`config.mk`:
```
export PLATFORM = ihp-sg13g2
export DESIGN_NAME = csa_seq_adder
export DESIGN_NICKNAME = d
export VERILOG_FILES = /design/src/rtl/csa_seq_adder.sv
export SDC_FILE = /design/constraint.sdc
export NUM_CORES = 1
export LEC_CHECK = 0
export BUFFER_PORTS_ARGS = -buffer_cell sg13g2_buf_2
export CAP_MARGIN = 30
export CORE_ASPECT_RATIO = 0.9
export CORE_MARGIN = 20
export CORE_UTILIZATION = 55
export CTS_CLUSTER_DIAMETER = 50
export DETAILED_ROUTE_END_ITERATION = 8
export GPL_TIMING_DRIVEN = 1
export PLACE_DENSITY = 0.81
export SLEW_MARGIN = 30
export SYNTH_ARGS = -nofsm -noshare
export SYNTH_HDL_FRONTEND = slang
export SYNTH_SLANG_ARGS = --single-unit
```
`constraint.sdc`:
```
create_clock -name clk_i -period 4.55 [get_ports clk_i]
set_clock_uncertainty 0.05 [all_clocks]
set_input_delay 0.91 -clock clk_i [delete_from_list [all_inputs] [get_ports clk_i]]
set_output_delay 0.91 -clock clk_i [all_outputs]
set_load 0.02 [all_outputs]
```
`src/rtl/csa_seq_adder.sv`:
```
// Multi-cycle wide adder: adds CHUNK_WIDTH bits per cycle, LSB chunk first, carry registered between
// chunks. Define CSA_SEQ_ADDER_OVF_EN to add the signed-overflow output ovf_o.
module csa_seq_adder #(
  parameter int unsigned WORD_WIDTH  = 64,
  parameter int unsigned CHUNK_WIDTH = 16
) (
  input  logic                  clk_i,
  input  logic                  rst_i,
  input  logic                  valid_i,
  output logic                  ready_o,
  input  logic                  c_i,
  input  logic [WORD_WIDTH-1:0] a_i,
  input  logic [WORD_WIDTH-1:0] b_i,
  output logic                  valid_o,
  input  logic                  ready_i,
  output logic [WORD_WIDTH-1:0] r_o,
  output logic                  c_o
`ifdef CSA_SEQ_ADDER_OVF_EN
  ,
  output logic                  ovf_o
`endif
);

  localparam int unsigned N  = WORD_WIDTH / CHUNK_WIDTH;
  localparam int unsigned KW = (N > 1) ? $clog2(N) : 1;
  localparam logic [KW-1:0] KLast = KW'(N - 1);

  if ((WORD_WIDTH % CHUNK_WIDTH) != 0) begin : gen_width_check
    $error("csa_seq_adder: WORD_WIDTH must be a multiple of CHUNK_WIDTH");
  end

  typedef enum logic [1:0] {StIdle, StRun, StDone} state_e;

  state_e                  state_q, state_d;
  logic [KW-1:0]           k_q, k_d;
  logic [WORD_WIDTH-1:0]   a_q, a_d, b_q, b_d, res_q, res_d;
  logic                    carry_q, carry_d;

  // Single chunk adder shared by all chunks
  logic [31:0]             base;
  logic [CHUNK_WIDTH-1:0]  a_chunk, b_chunk, sum_chunk;
  logic                    carry_chunk;
  logic                    last_chunk;

  assign base       = 32'(k_q) * CHUNK_WIDTH;
  assign a_chunk    = a_q[base +: CHUNK_WIDTH];
  assign b_chunk    = b_q[base +: CHUNK_WIDTH];
  assign last_chunk = (k_q == KLast);
  assign {carry_chunk, sum_chunk} = {1'b0, a_chunk} + {1'b0, b_chunk}
                                  + {{CHUNK_WIDTH{1'b0}}, carry_q};

`ifdef CSA_SEQ_ADDER_OVF_EN
  logic ovf_q, ovf_d;
`endif

  // State register
  always_ff @(posedge clk_i) begin
    if (rst_i) begin
      state_q <= StIdle;
    end else begin
      state_q <= state_d;
    end
  end

  // Next-state logic
  always_comb begin
    state_d = state_q;
    unique case (state_q)
      StIdle:  if (valid_i)    state_d = StRun;
      StRun:   if (last_chunk) state_d = StDone;
      StDone:  if (ready_i)    state_d = StIdle;
      default:                 state_d = StIdle;
    endcase
  end

  // Output logic
  always_comb begin
    ready_o = (state_q == StIdle);
    valid_o = (state_q == StDone);
    r_o     = res_q;
    c_o     = carry_q;
`ifdef CSA_SEQ_ADDER_OVF_EN
    ovf_o   = ovf_q & (state_q == StDone);
`endif
  end

  // Datapath next-state
  always_comb begin
    k_d     = k_q;
    a_d     = a_q;
    b_d     = b_q;
    res_d   = res_q;
    carry_d = carry_q;
`ifdef CSA_SEQ_ADDER_OVF_EN
    ovf_d   = ovf_q;
`endif
    if (state_q == StIdle && valid_i) begin
      a_d     = a_i;
      b_d     = b_i;
      carry_d = c_i;
      res_d   = '0;
      k_d     = '0;
`ifdef CSA_SEQ_ADDER_OVF_EN
      ovf_d   = 1'b0;
`endif
    end else if (state_q == StRun) begin
      res_d[base +: CHUNK_WIDTH] = sum_chunk;
      carry_d = carry_chunk;
      k_d     = last_chunk ? '0 : k_q + KW'(1);
`ifdef CSA_SEQ_ADDER_OVF_EN
      if (last_chunk) begin
        ovf_d = (a_q[WORD_WIDTH-1] == b_q[WORD_WIDTH-1]) &&
                (sum_chunk[CHUNK_WIDTH-1] != a_q[WORD_WIDTH-1]);
      end
`endif
    end
  end

  always_ff @(posedge clk_i) begin
    if (rst_i) begin
      k_q     <= '0;
      a_q     <= '0;
      b_q     <= '0;
      res_q   <= '0;
      carry_q <= 1'b0;
`ifdef CSA_SEQ_ADDER_OVF_EN
      ovf_q   <= 1'b0;
`endif
    end else begin
      k_q     <= k_d;
      a_q     <= a_d;
      b_q     <= b_d;
      res_q   <= res_d;
      carry_q <= carry_d;
`ifdef CSA_SEQ_ADDER_OVF_EN
      ovf_q   <= ovf_d;
`endif
    end
  end

endmodule
```
## Word-level counts from Yosys, hierarchy flattened

Cells that the tools add are included.

| storage, ports and cells | value |
|---|---|
| output and inout bits | 67 |
| register bits | 197 |
| bits in writable memories | 0 |
| memories kept | 0 |
| latch bits | 0 |
| memory bits (read-only) | 0 |

| operators by class | value |
|---|---|
| divide/modulo/power cells | 0 |
| mux-type cells | 8 |
| bitwise operators | 0 |
| $add $sub $neg | 4 |
| equal/unequal tests | 6 |
| multiply operators | 0 |
| shifts and indexed selects | 4 |
| $lt $le $gt $ge | 0 |
| reductions and logical operators | 5 |

Operators by type and width:

| cell | count |
|---|---|
| $shiftx A64 B7 Y16 | 2 |
| $bwmux W64 | 1 |
| $shift A16 B34 Y64 const A | 1 |
| $shiftx A16 B34 Y64 | 1 |
| $neg A6 Y34 | 1 |
| $add A16 B16 Y17 | 1 |
| $add A17 B1 Y17 | 1 |
| $mux W2 | 4 |
| $pmux W2 S3 | 1 |
| $eq A2 B2 Y1 const B | 2 |
| $ne A2 B2 Y1 const B | 2 |
| $reduce_and A3 Y1 | 1 |
| $add A2 B1 Y2 const B | 1 |
| $eq A2 B1 Y1 const B | 1 |
| $logic_not A2 Y1 | 1 |
| $mux W1 | 2 |
| $ne A2 B1 Y1 const B | 1 |
| $reduce_bool A2 Y1 | 1 |
| $reduce_or A2 Y1 | 1 |
| $logic_and A1 B1 Y1 | 1 |

## Depth between registers and ports, before layout

Gate-level depths: netlist of run 1.

| depth | value |
|---|---|
| depth after elaboration | 5 |
| depth in mapped cells | 15 |

## Least setup slack after synthesis of run 1

No wires, ideal clock.

| timing path | value |
|---|---|
| kind | register -> register |
| start point | register k_q[0] |
| end point | register res_q[15], in the netlist r_o[15] |
| path buffers | 4 |
| setup slack | 2.512 ns |
| stages on the path, launching flop included | 13 |
| library setup time | 0.131 ns |
| data required time | 4.369 ns |
| data arrival time | 1.857 ns |
| period minus slack after synthesis | 2.038 ns |
| cells stage by stage | dfrbpq_1 > buf_16 > buf_16 > buf_4 > mux4_1 > buf_1 > xnor2_1 > nor4_2 > a21oi_2 > a21oi_2 > a21o_1 > nand4_1 > o21ai_1 |

| on the way | value |
|---|---|
| word-level cells in the longest chain between the ends | 5 |

RTL lines:

| item | RTL line | text |
|---|---|---|
| start: declaration | 35 | `logic [KW-1:0] k_q, k_d;` |
| start signal: assignment | 130 | `k_q <= k_d;` |
| $shiftx A64 B7 Y16 (on tied branches) | 46, 47 |  |
| $add A16 B16 Y17 | 49 | `assign {carry_chunk, sum_chunk} = {1'b0, a_chunk} + {1'b0, b_chunk}` |
| $add A17 B1 Y17 | 50 | `+ {{CHUNK_WIDTH{1'b0}}, carry_q};` |
| $shiftx A16 B34 Y64 | 107 | `res_d[base +: CHUNK_WIDTH] = sum_chunk;` |
| $bwmux W64 * | 107 |  |
| end signal: assignment | 133 | `res_q <= res_d;` |
| end: declaration | 36 | `logic [WORD_WIDTH-1:0] a_q, a_d, b_q, b_d, res_q, res_d;` |

Mark *: on every way between the ends. The rest lies on a longest branch, timed or not.
A chain may end at the register's enable or synchronous reset.

## Worst setup path after layout of run 1

| timing path | value |
|---|---|
| start point | register k_q[0] |
| end point | register res_q[12], in the netlist r_o[12] |

The elaborated chain is that of the path after synthesis.

==> results of run 1 <==
## worst min-delay path, cell delays in order (launching register included)
cell and delay (ns):
dfrbpq_1 0.18, nand3_1 0.04, o21ai_1 0.04
## cells in the final DEF (no fill, tap or decap), types with 6 or more instances in the layout
cell type  Yosys  final
a21o_1        10     10
a21oi_1      174    174
a221oi_1       6      6
and2_1        12     12
and3_1         6      6
buf_1         72     98
buf_16         3     16
buf_2          3    199
buf_8          2     33
dfrbpq_1     197    197
inv_1          4      9
mux4_1        32     32
nand2_1      322    322
nand2b_1       7      7
nand3_1       17     17
nor2_1        61     61
nor3_1        37     37
o21ai_1       25     25
or2_1          9      9
tiehi          1    197
xnor2_1       21     21
xor2_1         8      8
## layer usage
layer	vias up	track usage
Metal5	-	0
Metal4	0	0.00315
Metal3	195	0.179
Metal2	3914	0.272
Metal1	4500	-
## per-stage QoR
stage	utilization	power [uW]	area, um2
4_1_cts	0.718	4400	22800
3_3_place_gp	0.670	2830	21200
2_1_floorplan	-	2710	19500
5_1_grt	0.718	4520	22800
3_5_place_dp	0.670	2840	21200
6_report	0.718	4400	22800
## cell type report
type	count	area, um2
clock buffers	49	1500
clock inverters	5	27.2
fillers	1463	8940
inverters	4	21.8
multi-input cells	773	7610
flip-flops and latches	197	9650
tie cells	197	1430
repair buffers	297	2520
## power groups by stage
stage	logic (uW)	registers, uW	clock network, uW
floorplan	238	2480	0
global placement	347	2480	0
detailed placement	354	2480	0
CTS	357	2460	1580
global route	399	2470	1660
finish	362	2460	1570
## worst paths after layout
path / start / to / slack [ns] / cells after the start
min reg2reg: r_o[45] / r_o[45] / 0.25 / 2
max reg2reg: k_q[0] / r_o[12] / 1.74 / 12
min: r_o[45] / r_o[45] / 0.25 / 2
max: k_q[0] / r_o[12] / 1.74 / 12
## state kept, by name (all words and copies together) (netlist names)
signal and flops:
a_q 64, b_q 64, k_q 2, state_q 2, c_o 1, r_o 64
## cells by family after synthesis
family | after synthesis
flops | 197
compound gates | 219
simple gates | 493
other cells | 1
mux | 32
xor+xnor | 29
buf+inv | 86
==> flow_summary_export.csv, run 1 <==
group,metric,value,unit
pwr,max-vdd-ir-drop,0.0113,V
routing,first_iter_violations,369,
floorplanning,io-pin-count,200,
sta,slew_headroom,0.852,
cts,clock_sinks,197,
cts,cts_hold_buffers,0,
pwr,p_per_area,193,mW/mm2
pwr,switchingPower,769,uW
pwr,switching_share,0.175,
setup_path,critical_path_class,"flop to flop",
routing,ant_nets,0,
final_layout,layoutNonFillerInstCount,1522,
logic_synthesis,ys_ff_latch,197,
placed_design,dpl.hpwl,32500,um
cts,cts-buffers-inserted,49,
logic_synthesis,synth-simple-area-share,0.216,
setup_path,arrival,2.99,ns
global_route,grt_usage,0.111,
routing,wl_per_cell,26.7,um
cts,cts_resized,0,
placed_design,io_buffers,199,
logic_synthesis,synth_seq_area_share,0.535,
logic_synthesis,synthXorXnorAreaFrac,0.0233,
logic_synthesis,ys.warnings.count,1,
logic_synthesis,synth.most_common_cell,"nand2_1",
floorplanning,die_area,0.0489,mm2
floorplanning,nWellTaps,0,
floorplanning,initial_core_util,0.569,
sta,fmax,0.356,GHz
setup_path,max_stage_delay,0.37,ns
logic_synthesis,muxShareOfSynthArea,0.0676,
sta,tightestPinTransition,0.372,ns
pwr,clockPowerShare,0.358,
global_route,grt_pass1_wl,63200,um
pwr,seq_power_share,0.560,
logic_synthesis,synth_area_leader_cell,"dfrbpq_1",
sta,worst_hold_slack,0.247,ns
setup_path,critical-path-slowest-cell,"buf_1",
global_route,overflow,0,
routing,wl_metal3,18400,um
sta,setup_viol,0,
logic_synthesis,synth.area.top_cells,"dfrbpq_1 (53%), nand2_1 (13%), a21oi_1 (8.7%)",
sta,fanout_violations,1,
cts,cts_tree,"done",
setup_path,start_kind,"flop",
pwr,pwr-share-comb,0.082,
final_layout,area_growth,26.1,%
floorplanning,rows,44,
sta,hold_viol,0,
logic_synthesis,yosys.cell_types.count,35,
floorplanning,die_h,212,um
cts,cts_root_buf,"buf_8",
cts,clockBufferDepth,3,
final_layout,diodes,0,
logic_synthesis,synth.top_cells.by_count,"nand2_1 (322), dfrbpq_1 (197), a21oi_1 (174), buf_1 (72), nor2_1 (61)",
logic_synthesis,synth_top_area_frac,0.535,
setup_path,cp_max_fo,8,
cts,h-tree-depth,5,
logic_synthesis,syn_inst,1057,
cts,cts_setup_buffers,0,
routing,drt_wl_total,40600,um
sta,setup_tns,0,ns
outcome,violations,"fanout limit",
pwr,leakage,0.690,uW
pwr,p_int,3630,uW
routing,route.metal4.wl,1280,um
final_layout,layout-drive-gt1-share,0.169,
routing,top_layer,"Metal4",
logic_synthesis,netlist_area,0.0180,mm2
final_layout,nets,1652,
routing,drc_errors,0,
logic_synthesis,synthFlopType,"dfrbpq_1",
logic_synthesis,synth_comb_area_leader,"simple AND/OR/NAND/NOR gates",
floorplanning,die_x,231,um
sta,period_minus_slack,2.81,ns
floorplanning,core_area,0.0317,mm2
global_route,grt_pass1_vias,9105,
setup_path,path_cells,"buf_1, buf_1, mux4_1, o21ai_1, nand3_1, a221oi_1, nor3_2, a21oi_2, o21ai_1, xnor2_1, nor2_1, nor3_1",
routing,via_per_inst,5.66,
outcome,status,"finished, violations left",
setup_path,endpoint_kind,"flop",
placed_design,pre_cts_ws,1.81,ns
sta,fin_crit_sh,0.617,
sta,rsz0062_at_grt,"no",
sta,drv_slew,0,
setup_path,path_delay_family,"compound AO/OA/AOI/OAI gates",
min_path,hp-class,"flop to flop",
flow_run,drv_cap,0,
placed_design,dp_cells,1468,
logic_synthesis,synth-compound-area-share,0.115,
cts,path_clk_slew,0.03,ns
routing,first_pass_iters,4,
setup_path,critPathBufInv,2,
global_route,antenna_found_initial,0,
routing,drt-metal2-wl,21000,um
sta,setup_ws,1.74,ns
cts,clkLatencyLatePin,0.37,ns
global_route,grt_max_degree,17,
logic_synthesis,synth_area_per_cell,17.1,um2
routing,vias,8609,
setup_path,required,4.74,ns
placed_design,gp_congestion,0.571,
Note: power is estimated with default switching activity, not from simulation.
==> run 2: changes to the inputs <==
--- a/config.mk
+++ b/config.mk
@@ -5,15 +5,16 @@
 export SDC_FILE = /design/constraint.sdc
 export NUM_CORES = 1
 export LEC_CHECK = 0
+export ABC_AREA = 1
 export BUFFER_PORTS_ARGS = -buffer_cell sg13g2_buf_2
 export CAP_MARGIN = 30
 export CORE_ASPECT_RATIO = 0.9
 export CORE_MARGIN = 20
-export CORE_UTILIZATION = 55
+export CORE_UTILIZATION = 50
 export CTS_CLUSTER_DIAMETER = 50
 export DETAILED_ROUTE_END_ITERATION = 8
 export GPL_TIMING_DRIVEN = 1
-export PLACE_DENSITY = 0.81
+export PLACE_DENSITY = 0.78
 export SLEW_MARGIN = 30
 export SYNTH_ARGS = -nofsm -noshare
 export SYNTH_HDL_FRONTEND = slang
==> constraint.sdc (replaced) <==
create_clock -name clk_i -period 2.3 [get_ports clk_i]
set_clock_uncertainty 0.05 [all_clocks]
set_input_delay 0.46 -clock clk_i [delete_from_list [all_inputs] [get_ports clk_i]]
set_output_delay 0.46 -clock clk_i [all_outputs]
set_load 0.02 [all_outputs]
==> run 2 against run 1 <==
Net effect:
- the run still ends with fanout limit unresolved
- wire length is 2.5% lower
- sequential share of layout area is 1.0 points higher
- total power is 100% higher
- sequential cell count stayed put
- first-iteration DRC count is 5.7% higher
- final cell count is 2.4% higher
- critical path depth is 6 higher
- sequential power is 100% higher
- die area is 3.0% higher
- combinational power is 120% higher
- non-clock buffer count is 30 higher
- critical endpoint is now r_o[59]
- largest cell class unchanged
==> flow_summary_export.csv, run 2 <==
group,metric,value,unit
logic_synthesis,synthXorXnorAreaFrac,0.0145,
setup_path,critical_path_class,"flop to flop",
setup_path,critPathMostFrequentCell,"nand3_1",
routing,first_iter_violations,390,
logic_synthesis,synth.top_cells.by_count,"o21ai_1 (204), a21oi_1 (202), dfrbpq_1 (197), inv_1 (144), buf_1 (71)",
global_route,grt_usage,0.104,
cts,clockBufferDepth,3,
placed_design,io_buffers,199,
final_layout,layout-drive-gt1-share,0.201,
global_route,grt_pass1_vias,8896,
floorplanning,io-pin-count,200,
cts,cts_root_buf,"buf_8",
placed_design,dp_cells,1491,
logic_synthesis,synth.area.top_cells,"dfrbpq_1 (57%), o21ai_1 (11%), a21oi_1 (11%)",
final_layout,layout_common_cells,"buf_2 (213), o21ai_1 (204), a21oi_1 (201)",
sta,setup_tns,0,ns
cts,clock_sinks,197,
sta,fin_crit_sh,0.955,
floorplanning,die_h,215,um
routing,wl_per_cell,25.4,um
logic_synthesis,netlist_area,0.0170,mm2
sta,hold_viol,0,
floorplanning,die_area,0.0504,mm2
final_layout,diodes,0,
floorplanning,die_x,234,um
sta,fanout_violations,1,
placed_design,dpl.hpwl,31500,um
routing,drt-metal2-wl,21600,um
global_route,grt_max_degree,17,
logic_synthesis,synth_top_area_frac,0.567,
setup_path,critPathBufInv,1,
setup_path,cp_max_fo,6,
logic_synthesis,ys_ff_latch,197,
logic_synthesis,synthFlopType,"dfrbpq_1",
routing,drc_errors,0,
sta,fmax,0.455,GHz
logic_synthesis,synth.most_common_cell,"o21ai_1",
logic_synthesis,synth-simple-area-share,0.0795,
pwr,p_per_area,399,mW/mm2
floorplanning,rows,45,
final_layout,nFillCells,1627,
logic_synthesis,synth_comb_area_leader,"compound AO/OA/AOI/OAI gates",
global_route,grt_pass1_wl,60000,um
routing,first_pass_iters,5,
global_route,overflow,0,
final_layout,nets,1689,
logic_synthesis,yosys.cell_types.count,27,
final_layout,layoutNonFillerInstCount,1559,
min_path,hp-class,"input pin to flop",
cts,cts_tree,"done",
routing,vias,8612,
routing,ant_nets,0,
logic_synthesis,synth_seq_area_share,0.567,
cts,clkLatencyLatePin,0.38,ns
sta,tightestPinTransition,0.472,ns
setup_path,path_delay_family,"simple AND/OR/NAND/NOR gates",
sta,period_minus_slack,2.20,ns
routing,via_per_inst,5.52,
setup_path,endpoint_kind,"flop",
logic_synthesis,muxShareOfSynthArea,0,
logic_synthesis,ys.warnings.count,1,
outcome,violations,"fanout limit",
placed_design,gp_congestion,0.560,
logic_synthesis,syn_inst,1059,
logic_synthesis,synth_area_leader_cell,"dfrbpq_1",
floorplanning,initial_core_util,0.516,
routing,wl_metal3,16600,um
setup_path,start_kind,"flop",
floorplanning,nWellTaps,0,
sta,setup_viol,0,
pwr,max-vdd-ir-drop,0.0115,V
setup_path,required,2.48,ns
setup_path,arrival,2.38,ns
final_layout,layout.cells.most_common,"buf_2",
cts,cts-buffers-inserted,49,
logic_synthesis,synth-compound-area-share,0.252,
final_layout,area_growth,30.7,%
outcome,status,"finished, violations left",
sta,drv_slew,0,
sta,rsz0062_at_grt,"yes",
global_route,antenna_found_initial,0,
setup_path,path_cells,"buf_1, nand3_1, nand2_1, nor2_2, nor2_2, a21oi_2, o21ai_1, nand2_2, nand3_1, nand3_1, nand2_2, nand3_1, nand2_2, a21oi_1, or2_1, a21oi_1, xor2_1, a21oi_1",
routing,drt_wl_total,39600,um
sta,worst_hold_slack,0.226,ns
setup_path,critical-path-slowest-cell,"dfrbpq_2",
cts,h-tree-depth,5,
routing,route.metal4.wl,1350,um
pwr,leakage,0.810,uW
logic_synthesis,synth_area_per_cell,16.1,um2
sta,slew_headroom,0.812,
setup_path,max_stage_delay,0.24,ns
flow_run,drv_cap,0,
cts,path_clk_slew,0.03,ns
floorplanning,core_area,0.0330,mm2
run 2: cell count changes in the layout (fill, tap and decap cells not counted), moves of 10 or more:
cell     change
a21o_1      -10
a21oi_1     +27
a22oi_1     +48
buf_2       +14
inv_1      +139
mux4_1      -32
nand2_1    -278
nand2_2     +25
nor2_1      -27
nor3_1      -37
o21ai_1    +179
xnor2_1     -12
run 2: cells by family after synthesis:
| group | after synthesis |
|---|---|
| XOR/XNOR | 17 |
| flip-flops | 197 |
| other | 1 |
| AO/OA/AOI/OAI | 460 |
| AND/OR/NAND/NOR | 160 |
| buffers and inverters | 224 |
run 2: final cells by class:
type                    instances  area [um2]  area share
flip-flops and latches        197        9650       0.434
multi-input cells             637        5930       0.267
repair buffers                327        2860       0.129
clock buffers                  49        1500      0.0677
tie cells                     197        1430      0.0643
inverters                     147         818      0.0368
clock inverters                 5        27.2     0.00122
run 2: routing by layer:
metal,share of wire,GRT usage,up-vias
Metal2,0.55,0.268,3902
Metal4,0.034,0.00239,0
Metal5,0,0,-
Metal3,0.42,0.158,199
Metal1,-,-,4511
run 2: worst paths after layout:
kind,startpoint,endpoint,slack (ns),depth (start not counted)
setup / recovery,k_q[1],r_o[59],0.10,18
hold / removal,rst_i,c_o,0.23,2
setup reg to reg,k_q[1],r_o[59],0.10,18
hold reg to reg,a_q[14],a_q[14],0.24,2
run 2: through the flow:
stage	total power (uW)	utilization	worst slack (ns)	cell area (um2)
3_3_place_gp	5740	0.622	0.0855	20500
5_1_grt	9140	0.674	-0.0397	22200
4_1_cts	8870	0.669	0.00501	22100
2_1_floorplan	5450	-	0.335	18400
3_5_place_dp	5760	0.622	-0.0185	20500
6_report	8880	0.674	0.104	22200
run 2: timing repair:
action | 4_1_cts | 5_1_grt
setup buffers | 2 | 12
gates resized for setup | 0 | 24
hold buffers | 0 | 0
gates cloned | 0 | 0
pin swaps | 1 | 11
endpoints found under the setup margin | 9 | 30
run 2: worst register-to-register path: cells and delay by family, from the launching register on:
kind / cells / stage delay (ns)
AND/OR/NAND/NOR: 11 / 0.90
flip-flops: 1 / 0.24
AO/OA/AOI/OAI: 5 / 0.52
buffers and inverters: 1 / 0.13
XOR/XNOR: 1 / 0.22
run 2: where the power goes:
group / internal, uW / switching, uW / total (uW)
Clock: 2070 / 1050 / 3120
Sequential: 4890 / 76.0 / 4970
Combinational: 278 / 509 / 787
==> run 3: changes to the inputs <==
==> constraint.sdc (replaced) <==
create_clock -name clk_i -period 2.3 [get_ports clk_i]
set_clock_uncertainty 0.05 [all_clocks]
set_input_delay 0.23 -clock clk_i [delete_from_list [all_inputs] [get_ports clk_i]]
set_output_delay 0.23 -clock clk_i [all_outputs]
set_load 0.02 [all_outputs]
==> run 3 against run 2 <==
Net effect:
- via count grew 0.56%
- register-to-register slack lost 0.04 ns
- die area is the same
- global-route usage is essentially flat
- the flow still finishes with violations (fanout limit)
- sequential power is essentially flat
- first-iteration DRC count grew 18%
- wire length grew 0.77%
- worst setup slack lost 0.042 ns
- fmax shrank 1.9%
- final area grew 0.91%
==> flow_summary_export.csv, run 3 (synthesis results as in run 2) <==
group,metric,value,unit
setup_path,max_stage_delay,0.26,ns
routing,wl_per_cell,25.3,um
cts,cts_root_buf,"buf_8",
floorplanning,die_x,234,um
setup_path,critical-path-slowest-cell,"dfrbpq_2",
pwr,max-vdd-ir-drop,0.00836,V
final_layout,final_core_util,0.680,
setup_path,start_kind,"flop",
flow_run,drv_cap,0,
routing,vias,8660,
sta,tightestPinTransition,0.427,ns
setup_path,arrival,2.43,ns
sta,fin_crit_sh,0.973,
pwr,leakage,0.791,uW
sta,period_minus_slack,2.24,ns
global_route,grt_pass1_wl,60200,um
placed_design,placed_area,0.0205,mm2
global_route,overflow,0,
setup_path,endpoint_kind,"flop",
sta,fmax,0.447,GHz
cts,clkLatencyLatePin,0.37,ns
global_route,grt_pass1_vias,8900,
min_path,hp-class,"input pin to flop",
setup_path,critical_path_class,"flop to flop",
final_layout,final_design_area_no_fill,0.0224,mm2
final_layout,layoutNonFillerInstCount,1577,
placed_design,dpl.hpwl,31600,um
final_layout,layout.cells.most_common,"buf_2",
global_route,antenna_found_initial,0,
setup_path,critPathMostFrequentCell,"nand2_2",
routing,drt_wl_total,39900,um
routing,ant_nets,0,
cts,h-tree-depth,5,
floorplanning,initial_core_util,0.516,
floorplanning,core_area,0.0330,mm2
sta,slew_headroom,0.830,
placed_design,io_buffers,199,
cts,clockBufferDepth,3,
pwr,p_per_area,397,mW/mm2
floorplanning,die_h,215,um
floorplanning,rows,45,
final_layout,layout_common_cells,"buf_2 (215), o21ai_1 (204), tiehi (197)",
outcome,status,"finished, violations left",
sta,fanout_violations,1,
setup_path,path_cells,"buf_8, nand3_1, nand2_1, nor2_2, nand2_1, a21oi_2, o21ai_1, nand2_2, nand3_1, nand3_1, nand2_2, nand3_1, nand2_2, nand2_2, nand2_2, nand2_2, nand2_2, nand2_2, nand2_2, nand2_1, xor2_1, buf_2, a21oi_1",
placed_design,dp_cells,1496,
sta,setup_viol,0,
sta,drv_slew,0,
final_layout,nets,1707,
outcome,violations,"fanout limit",
final_layout,layout-drive-gt1-share,0.198,
cts,path_clk_slew,0.03,ns
routing,via_per_inst,5.49,
sta,worst_hold_slack,0.0159,ns
sta,hold_viol,0,
routing,first_iter_violations,461,
sta,rsz0062_at_grt,"yes",
cts,clock_sinks,197,
setup_path,cp_max_fo,7,
final_layout,area_growth,31.9,%
routing,drc_errors,0,
placed_design,gp_congestion,0.570,
global_route,grt_max_degree,17,
floorplanning,nWellTaps,0,
cts,cts_tree,"done",
setup_path,required,2.49,ns
floorplanning,die_area,0.0504,mm2
final_layout,diodes,0,
floorplanning,io-pin-count,200,
cts,cts-buffers-inserted,49,
routing,first_pass_iters,4,
global_route,grt_usage,0.104,
-- run 3: power by group --
group / switching [uW] / internal, uW
sequential: 75.4 / 4890
clock: 1050 / 2070
combinational: 516 / 290
total: 1640 / 7250
-- run 3: area by class of cell --
type                       count  area [um2]
sequential                   197        9650
clock buffer                  49        1500
timing repair buffer         345        3070
multi-input combinational    637        5930
clock inverter                 5        27.2
inverter                     147         818
fill                        1656       10500
tie                          197        1430
-- run 3: worst paths after layout --
path                start  endpoint  slack [ns]  depth (start not counted)
setup / recovery   k_q[0]   r_o[14]        0.06                         23
hold / removal    a_i[63]   a_q[63]        0.02                          3
setup reg to reg   k_q[0]   r_o[14]        0.06                         23
hold reg to reg   b_q[47]   b_q[47]        0.24                          2
-- run 3: what timing repair did --
item	CTS	global route
setup endpoints to repair	13	29
hold buffers	13	1
setup buffers	3	10
gates resized for setup	2	18
pin swaps	2	7
hold endpoints to repair	16	1
-- run 3: metrics by stage --
| stage | total power (uW) | TNS, ns | setup slack [ns] |
|---|---|---|---|
| detailed placement | 5760 | -0.0300 | -0.0156 |
| finish | 8900 | 0 | 0.0622 |
| floorplan | 5450 | 0 | 0.335 |
| global route | 9150 | -1.29 | -0.117 |
| global placement | 5740 | 0 | 0.115 |
| CTS | 8880 | 0 | 0.0318 |
-- run 3: critical path, delay by kind of cell, from the launching register on --
kind	cells	cell delay, ns
XOR/XNOR	1	0.11
buffers and inverters	2	0.23
AO/OA/AOI/OAI	3	0.33
AND/OR/NAND/NOR	17	1.13
flip-flops	1	0.26
-- run 3: metal layers --
layer   wire length [um]  track usage
Metal2             21900        0.270
Metal3             16800        0.158
Metal4              1190      0.00115
Metal5                 0            0
